### config.mk
export PLATFORM = asap7
export DESIGN_NAME = sync_fifo_v2
export DESIGN_NICKNAME = d
export VERILOG_FILES = /design/src/rtl/sync_fifo_v2.sv
export SDC_FILE = /design/constraint.sdc
export NUM_CORES = 1
export LEC_CHECK = 0
export BUFFER_PORTS_ARGS = -buffer_cell BUFx2_ASAP7_75t_R
export CELL_PAD_IN_SITES_DETAIL_PLACEMENT = 1
export CELL_PAD_IN_SITES_GLOBAL_PLACEMENT = 1
export CORE_UTILIZATION = 40
export CORNER = TC
export CTS_BUF_LIST = BUFx16f_ASAP7_75t_R
export CTS_CLUSTER_SIZE = 30
export DETAILED_ROUTE_END_ITERATION = 10
export HOLD_SLACK_MARGIN = 2.0
export PLACE_DENSITY = 0.68
export SYNTH_ARGS = -nofsm -noshare
export SYNTH_HDL_FRONTEND = slang
export SYNTH_SLANG_ARGS = --single-unit
export TNS_END_PERCENT = 50
### constraint.sdc
# times in ps, capacitances in fF
create_clock -name clk -period 464 [get_ports clk]
set_input_delay 46.4 -clock clk [delete_from_list [all_inputs] [get_ports clk]]
set_output_delay 46.4 -clock clk [all_outputs]
set_load 2 [all_outputs]
### src/rtl/sync_fifo_v2.sv
// Single-clock FIFO with programmable almost-full/empty levels, occupancy count,
// sticky overflow/underflow flags and a selectable first-word-fall-through read port.
module sync_fifo_v2 #(
   parameter int WIDTH    = 8,
   parameter int DEPTH    = 16,
   parameter int AF_LEVEL = DEPTH - 2,
   parameter int AE_LEVEL = 1,
   parameter int FWFT     = 0
) (
   input  logic                       clk,
   input  logic                       rst,
   input  logic                       w_en,
   input  logic [WIDTH-1:0]           data_in,
   input  logic                       r_en,
   input  logic                       clr_err,
   output logic [WIDTH-1:0]           data_out,
   output logic                       full,
   output logic                       empty,
   output logic                       almost_full,
   output logic                       almost_empty,
   output logic [$clog2(DEPTH):0]     count,
   output logic                       overflow,
   output logic                       underflow
);

   localparam int AW = $clog2(DEPTH);
   localparam int CW = AW + 1;

   logic [WIDTH-1:0] mem_q [DEPTH];
   logic [AW-1:0]    wr_ptr_q, wr_ptr_d;
   logic [AW-1:0]    rd_ptr_q, rd_ptr_d;
   logic [CW-1:0]    count_q, count_d;
   logic [WIDTH-1:0] dout_q, dout_d;
   logic             ovf_q, ovf_d;
   logic             unf_q, unf_d;
   logic             wr_ok, rd_ok;

   assign full         = (count_q == CW'(DEPTH));
   assign empty        = (count_q == '0);
   assign almost_full  = (count_q >= CW'(AF_LEVEL));
   assign almost_empty = (count_q <= CW'(AE_LEVEL));
   assign count        = count_q;
   assign overflow     = ovf_q;
   assign underflow    = unf_q;

   // A write into a full FIFO is still accepted when a read frees the slot on the same edge.
   assign rd_ok = r_en & ~empty;
   assign wr_ok = w_en & (~full | rd_ok);

   always_comb begin
      wr_ptr_d = wr_ok ? wr_ptr_q + AW'(1) : wr_ptr_q;
      rd_ptr_d = rd_ok ? rd_ptr_q + AW'(1) : rd_ptr_q;
      count_d  = count_q;
      case ({wr_ok, rd_ok})
         2'b10:   count_d = count_q + CW'(1);
         2'b01:   count_d = count_q - CW'(1);
         default: count_d = count_q;
      endcase
      dout_d = rd_ok ? mem_q[rd_ptr_q] : dout_q;
      ovf_d  = (ovf_q & ~clr_err) | (w_en & ~wr_ok);
      unf_d  = (unf_q & ~clr_err) | (r_en & empty);
   end

   always_ff @(posedge clk or posedge rst) begin
      if (rst) begin
         wr_ptr_q <= '0;
         rd_ptr_q <= '0;
         count_q  <= '0;
         dout_q   <= '0;
         ovf_q    <= 1'b0;
         unf_q    <= 1'b0;
      end else begin
         wr_ptr_q <= wr_ptr_d;
         rd_ptr_q <= rd_ptr_d;
         count_q  <= count_d;
         dout_q   <= dout_d;
         ovf_q    <= ovf_d;
         unf_q    <= unf_d;
      end
   end

   always_ff @(posedge clk) begin
      if (wr_ok) mem_q[wr_ptr_q] <= data_in;
   end

   // In FWFT mode dout_q keeps the last popped word, shown only while the FIFO is empty.
   generate
      if (FWFT != 0) begin : g_fwft
         assign data_out = empty ? dout_q : mem_q[rd_ptr_q];
      end else begin : g_std
         assign data_out = dout_q;
      end
   endgenerate

endmodule
=== Word-level counts from Yosys, hierarchy flattened ===
Memories as Yosys holds them, arrays and structs flattened. A register that Yosys moved wholly into a read port is not among the register bits.
Cells that the tools add are included.

* Bitwise operators: 13
* Add/sub/neg operators: 4
* Equality and inequality tests: 3
* Order comparisons: 2
* Muxes and demuxes: 3
* Reduce and logical (&&, ||, !) cells: 2

{| class="wikitable"
|+ Operator list
! operator !! number
|-
| case mux 5 bit (2 select lines) || 1
|-
| adder 4 x 1 -> 4 bit, second input constant || 2
|-
| bitwise AND 1 bit || 6
|-
| adder 5 x 1 -> 5 bit, second input constant || 1
|-
| equality test 5 bit, second input constant || 1
|-
| greater-or-equal comparator 5 x 4 -> 1 bit, second input constant || 1
|-
| less-or-equal comparator 5 x 1 -> 1 bit, second input constant || 1
|-
| zero test 5 bit || 1
|-
| subtractor 5 x 1 -> 5 bit, second input constant || 1
|-
| NOT 1 bit || 4
|-
| bitwise OR 1 bit || 3
|-
| equality test 2 x 1 -> 1 bit, second input constant || 1
|-
| equality test 2 bit, second input constant || 1
|-
| two-way mux 1 bit || 2
|-
| nonzero test 2 bit || 1
|}

* Output and inout bits: 19
* Memories kept: 1
* Input port bits: 13
* Register bits: 15
* RAM bits: 128
* Logic and storage cells: 33

{| class="wikitable"
|+ Memory list
! name !! depth !! bits a word !! rd ports !! clocked after Yosys merged registers in !! wr ports !! line !! RTL
|-
| mem_q || 16 || 8 || 1 || 1 || 1 || 29 || <nowiki>logic [WIDTH-1:0] mem_q [DEPTH];</nowiki>
|}

=== Logic depth before layout (Yosys ltp) ===
* Depth in word-level cells: 8
* Mapped depth: 8
* Depth with buffers taken out: 4

=== Worst setup path after synthesis ===
No wires, ideal clock.

* Path kind: reg2reg
* Start: register count_q[1] (netlist: count[1])
* End: memory mem_q[6][6]
* Cell stages (with the launch flop): 9
* Clock period less this slack: 269.3 ps
* Path buffers: 4
* Path slack: 194.7 ps
* Library setup time: 17.5 ps
* Data required time: 446.5 ps
* Arrival: 251.8 ps
* Cells stage by stage: DFFASRHQNx1 -> BUFx4f -> AND4x2 -> BUFx6f -> AOI211x1 -> BUFx6f -> BUFx6f -> AOI21x1 -> AO21x2

* Word-level cells in the longest chain between the ends: 7
* Elaborated cells between the ends (all ways): 9
* Classes of those cells: 1 x eq/ne; 2 x mux; 5 x bitwise; 1 x reduce/logical

{| class="wikitable"
|+ RTL lines
! what !! line !! RTL
|-
| start, declared || 32 || <nowiki>logic [CW-1:0] count_q, count_d;</nowiki>
|-
| start signal, assigned || 75 || <nowiki>count_q <= count_d;</nowiki>
|-
| zero test 5 bit || 39 || <nowiki>assign empty = (count_q == '0);</nowiki>
|-
| NOT 1 bit || 47 || <nowiki>assign rd_ok = r_en & ~empty;</nowiki>
|-
| bitwise AND 1 bit || 47 ||
|-
| bitwise OR 1 bit * || 48 || <nowiki>assign wr_ok = w_en & (~full | rd_ok);</nowiki>
|-
| bitwise AND 1 bit * || 48 ||
|-
| two-way mux 1 bit * || 83 || <nowiki>if (wr_ok) mem_q[wr_ptr_q] <= data_in;</nowiki>
|-
| two-way mux 1 bit (implied by the code) * || 83 ||
|-
| end, declared || 29 ||
|}

Mark *: on every way between the ends. The rest lies on a longest branch, timed or not.

=== Worst setup path after layout ===
* Start: register count_q[4] (netlist: count[4])
* End: memory mem_q[7][5]

The elaborated chain is that of the path after synthesis.

==> results.toml <==
[grt]
grtUsageTotal_pct = 8.847
grt_pass1_wl_um = 3808
grt_max_degree = 68
grt_pass1_vias = 6966
grt_overflow = 0

[finish]
final_cell_count_no_fill = 948
antenna_cells = 0
area_delta_synth_final_pct = 8.835
fill_cells = 1569
nNetsFinal = 828
drive_above_1_share_pct = 27.54
utilization_pct = 44.38
fin_area_um2 = 117.6

[setup_path]
slowest_stage = "DFFASRHQNx1"
critPathKind = "flop to flop"
cp_top_family = "compound AO/OA/AOI/OAI gates"
crit_chain = "NOR2x1 -> AOI21x1 -> BUFx3 -> AND3x1 -> AO21x1"
slowest_delay_ps = 94
arrival_ps = 406
worst-path-buf-inv = 1
cp_max_fo = 18
cp-end-kind = "flop"
worstPathRequired_ps = 510
cp-start-kind = "flop"

[power]
powerDensity_nw_per_um2 = 19750
vdd_ir_drop_max_mv = 10.23
power.leakage_nw = 90.71

[timing]
slew_headroom_pct = 27.01
setup_tns_ps = 0
grt_setup_unrepaired = "no"
fmax_ghz = 2.781
setup_viol = 0
fin_crit_sh_pct = 77.50
worstMarginPinSlew_ps = 233.6
finClkSkew_ps = 9.290
period_needed_ps = 359.6
final_max_slew_viol_count = 0
hold_viol = 0

[logic_synthesis]
yosysWarnings = 1
synth_area_um2 = 108.1
synth_compound_area_share_pct = 32.74
synth-simple-area-share_pct = 15.11
synthCells = 796
ys_seq_elements = 151
synth-seq-area-share_pct = 42.60
synth_comb_area_leader = "compound AO/OA/AOI/OAI gates"
synth-xor-area-share_pct = 1.187
synth_cell_types = 34
synthAdderAreaFrac_pct = 0
syn_area_per_cell_um2 = 0.1358

[routing]
wl_per_cell_um = 2.600
ant_nets = 0
drt_wl_total_um = 2465
drc_errors = 0
wl_m2_um = 1056
first_iter_violations = 143
viasPerCell = 7.626
m3_length_um = 1254
dr.pass1.iters = 3
routed-wl-m4_um = 117
vias = 7229

[floorplan]
core_area_um2 = 265.1
die_area_um2 = 340.0
die_h_um = 18.44
std_cell_rows = 60
initial_utilization_pct = 40.78
ios = 32
chipWidth_um = 18.44

[clocking]
clk_pin_slew_worst_paths_ps = 13
cts_setup_buffers = 0
post_cts_resized = 0
cts_root_buf = "BUFx16f"
numCtsBuffers = 17
clock_latency_ps = 63
ctsHoldBuffers = 0
clock_path_buffers = 2
cts_tree = "built"
cts_max_level = 4
clock_sinks = 151

[run]
max_cap_viol_count = 0

[placed_design]
dp_hpwl_um = 1646
finalWeightedCongestion = 0.5555
placed_cells = 916
post_dp_cell_area_um2 = 110.5
io_buffers = 31

[status]
status = "completed"

[hold_path]
holdCritPathClass = "primary input to flop"
cell type report:
cell class                 count  area, um^2  share of cell area (%)
sequential                   151       46.04                   39.14
timing repair buffer          45       3.660                   3.111
clock buffer                  18       5.774                   4.908
tie                           23       1.006                  0.8551
multi-input combinational    503       53.00                   45.05
inverter                      74       3.251                   2.764
tap                          120       3.499                   2.974
clock inverter                14       1.414                   1.202
path summary, 6_finish.rpt:
kind,slack [ps],from,cells after the start,end
setup / recovery,104,count[4],5,mem_q[7][5]
hold / removal,14,clr_err,3,overflow
setup reg to reg,104,count[4],5,mem_q[7][5]
hold reg to reg,65,mem_q[0][1],2,mem_q[0][1]
max in group asynchronous,381,rst,2,wr_ptr_q[3]
min in group asynchronous,41,rst,2,rd_ptr_q[0]
worst reg2reg max path, stage by stage (launching register included):
cell	delay [ps]
DFFASRHQNx1	94
NOR2x1	60
AOI21x1	85
BUFx3	60
AND3x1	32
AO21x1	17
placed cells by master (no fill, tap or decap), types with 7 or more instances in the layout:
| cell type | netlist | layout |
|---|---|---|
| BUFx2 | 44 | 31 |
| AND2x2 | 65 | 65 |
| TIEHIx1 | 1 | 23 |
| XNOR2x2 | 8 | 8 |
| INVx1 | 74 | 74 |
| BUFx16f | 0 | 18 |
| OR2x2 | 9 | 9 |
| AO21x1 | 145 | 145 |
| OA21x2 | 19 | 19 |
| DFFHQNx1 | 128 | 128 |
| OR3x1 | 7 | 7 |
| OA211x2 | 8 | 8 |
| AOI211x1 | 9 | 9 |
| AO222x2 | 8 | 8 |
| BUFx3 | 15 | 11 |
| AOI21x1 | 68 | 68 |
| AOI221x1 | 25 | 25 |
| AO21x2 | 26 | 26 |
| DFFASRHQNx1 | 23 | 23 |
| AND3x1 | 55 | 55 |
| NAND2x1 | 25 | 25 |
power breakdown:
group          switching [mW]  internal (mW)
clock                   0.186          0.279
sequential              0.145          0.735
combinational           0.505          0.473
sequential cells by signal (all words and copies together), names as in the netlist:
name and cells:
mem_q 128, data_out 8, count 5, rd_ptr_q 4, wr_ptr_q 4, overflow 1
underflow 1
per-stage QoR:
stage	setup slack, ps	power, mW	hold slack, ps
3_3_place_gp	117.7	1.848	64.74
5_1_grt	91.94	2.401	11.11
6_report	104.4	2.323	13.98
2_1_floorplan	194.7	1.762	58.00
3_5_place_dp	105.8	1.870	64.98
4_1_cts	107.5	2.332	11.22
Yosys cell counts:
| library cell | instances | area, um^2 |
|---|---|---|
| AO21x1 | 145 | 12.68 |
| DFFHQNx1 | 128 | 37.32 |
| INVx1 | 74 | 3.237 |
| AOI21x1 | 68 | 7.932 |
| AND2x2 | 65 | 5.686 |
| AND3x1 | 55 | 4.811 |
| BUFx2 | 44 | 3.208 |
| AO21x2 | 26 | 2.654 |
| AOI221x1 | 25 | 5.103 |
| NAND2x1 | 25 | 2.187 |
| DFFASRHQNx1 | 23 | 8.719 |
| OA21x2 | 19 | 1.939 |
| BUFx3 | 15 | 1.312 |
| AOI211x1 | 9 | 1.575 |
| OR2x2 | 9 | 0.7873 |
| AO222x2 | 8 | 1.400 |
| OA211x2 | 8 | 0.9331 |
| XNOR2x2 | 8 | 1.283 |
| OR3x1 | 7 | 0.6124 |
| BUFx6f | 6 | 0.8748 |
| AND2x4 | 4 | 0.5832 |
| NOR2x1 | 4 | 0.3499 |
| OAI21x1 | 4 | 0.4666 |
| OR4x1 | 4 | 0.4082 |
| AO211x2 | 2 | 0.4666 |
| AO32x1 | 2 | 0.2333 |
| OR5x1 | 2 | 0.2333 |
| AND4x1 | 1 | 0.1021 |
| AND4x2 | 1 | 0.1166 |
| AND5x2 | 1 | 0.2916 |
| BUFx12f | 1 | 0.2624 |
| BUFx4f | 1 | 0.1166 |
| NAND3x1 | 1 | 0.1604 |
| TIEHIx1 | 1 | 0.04374 |
cell families after synthesis:
| family | after synthesis |
|---|---|
| AO/OA/AOI/OAI | 316 |
| buffers and inverters | 141 |
| flip-flops | 151 |
| other | 1 |
| AND/OR/NAND/NOR | 179 |
| XOR/XNOR | 8 |
metal layers:
metal	global-route usage (%)	vias to the layer above	share of wire, %
M1	-	2769	-
M2	20.96	4175	43
M3	18.54	251	51
M4	1.700	34	4.7
M5	1.779	0	1.5
M6	0	0	0
M7	0	-	0
Power figures use the tool's default switching activity.
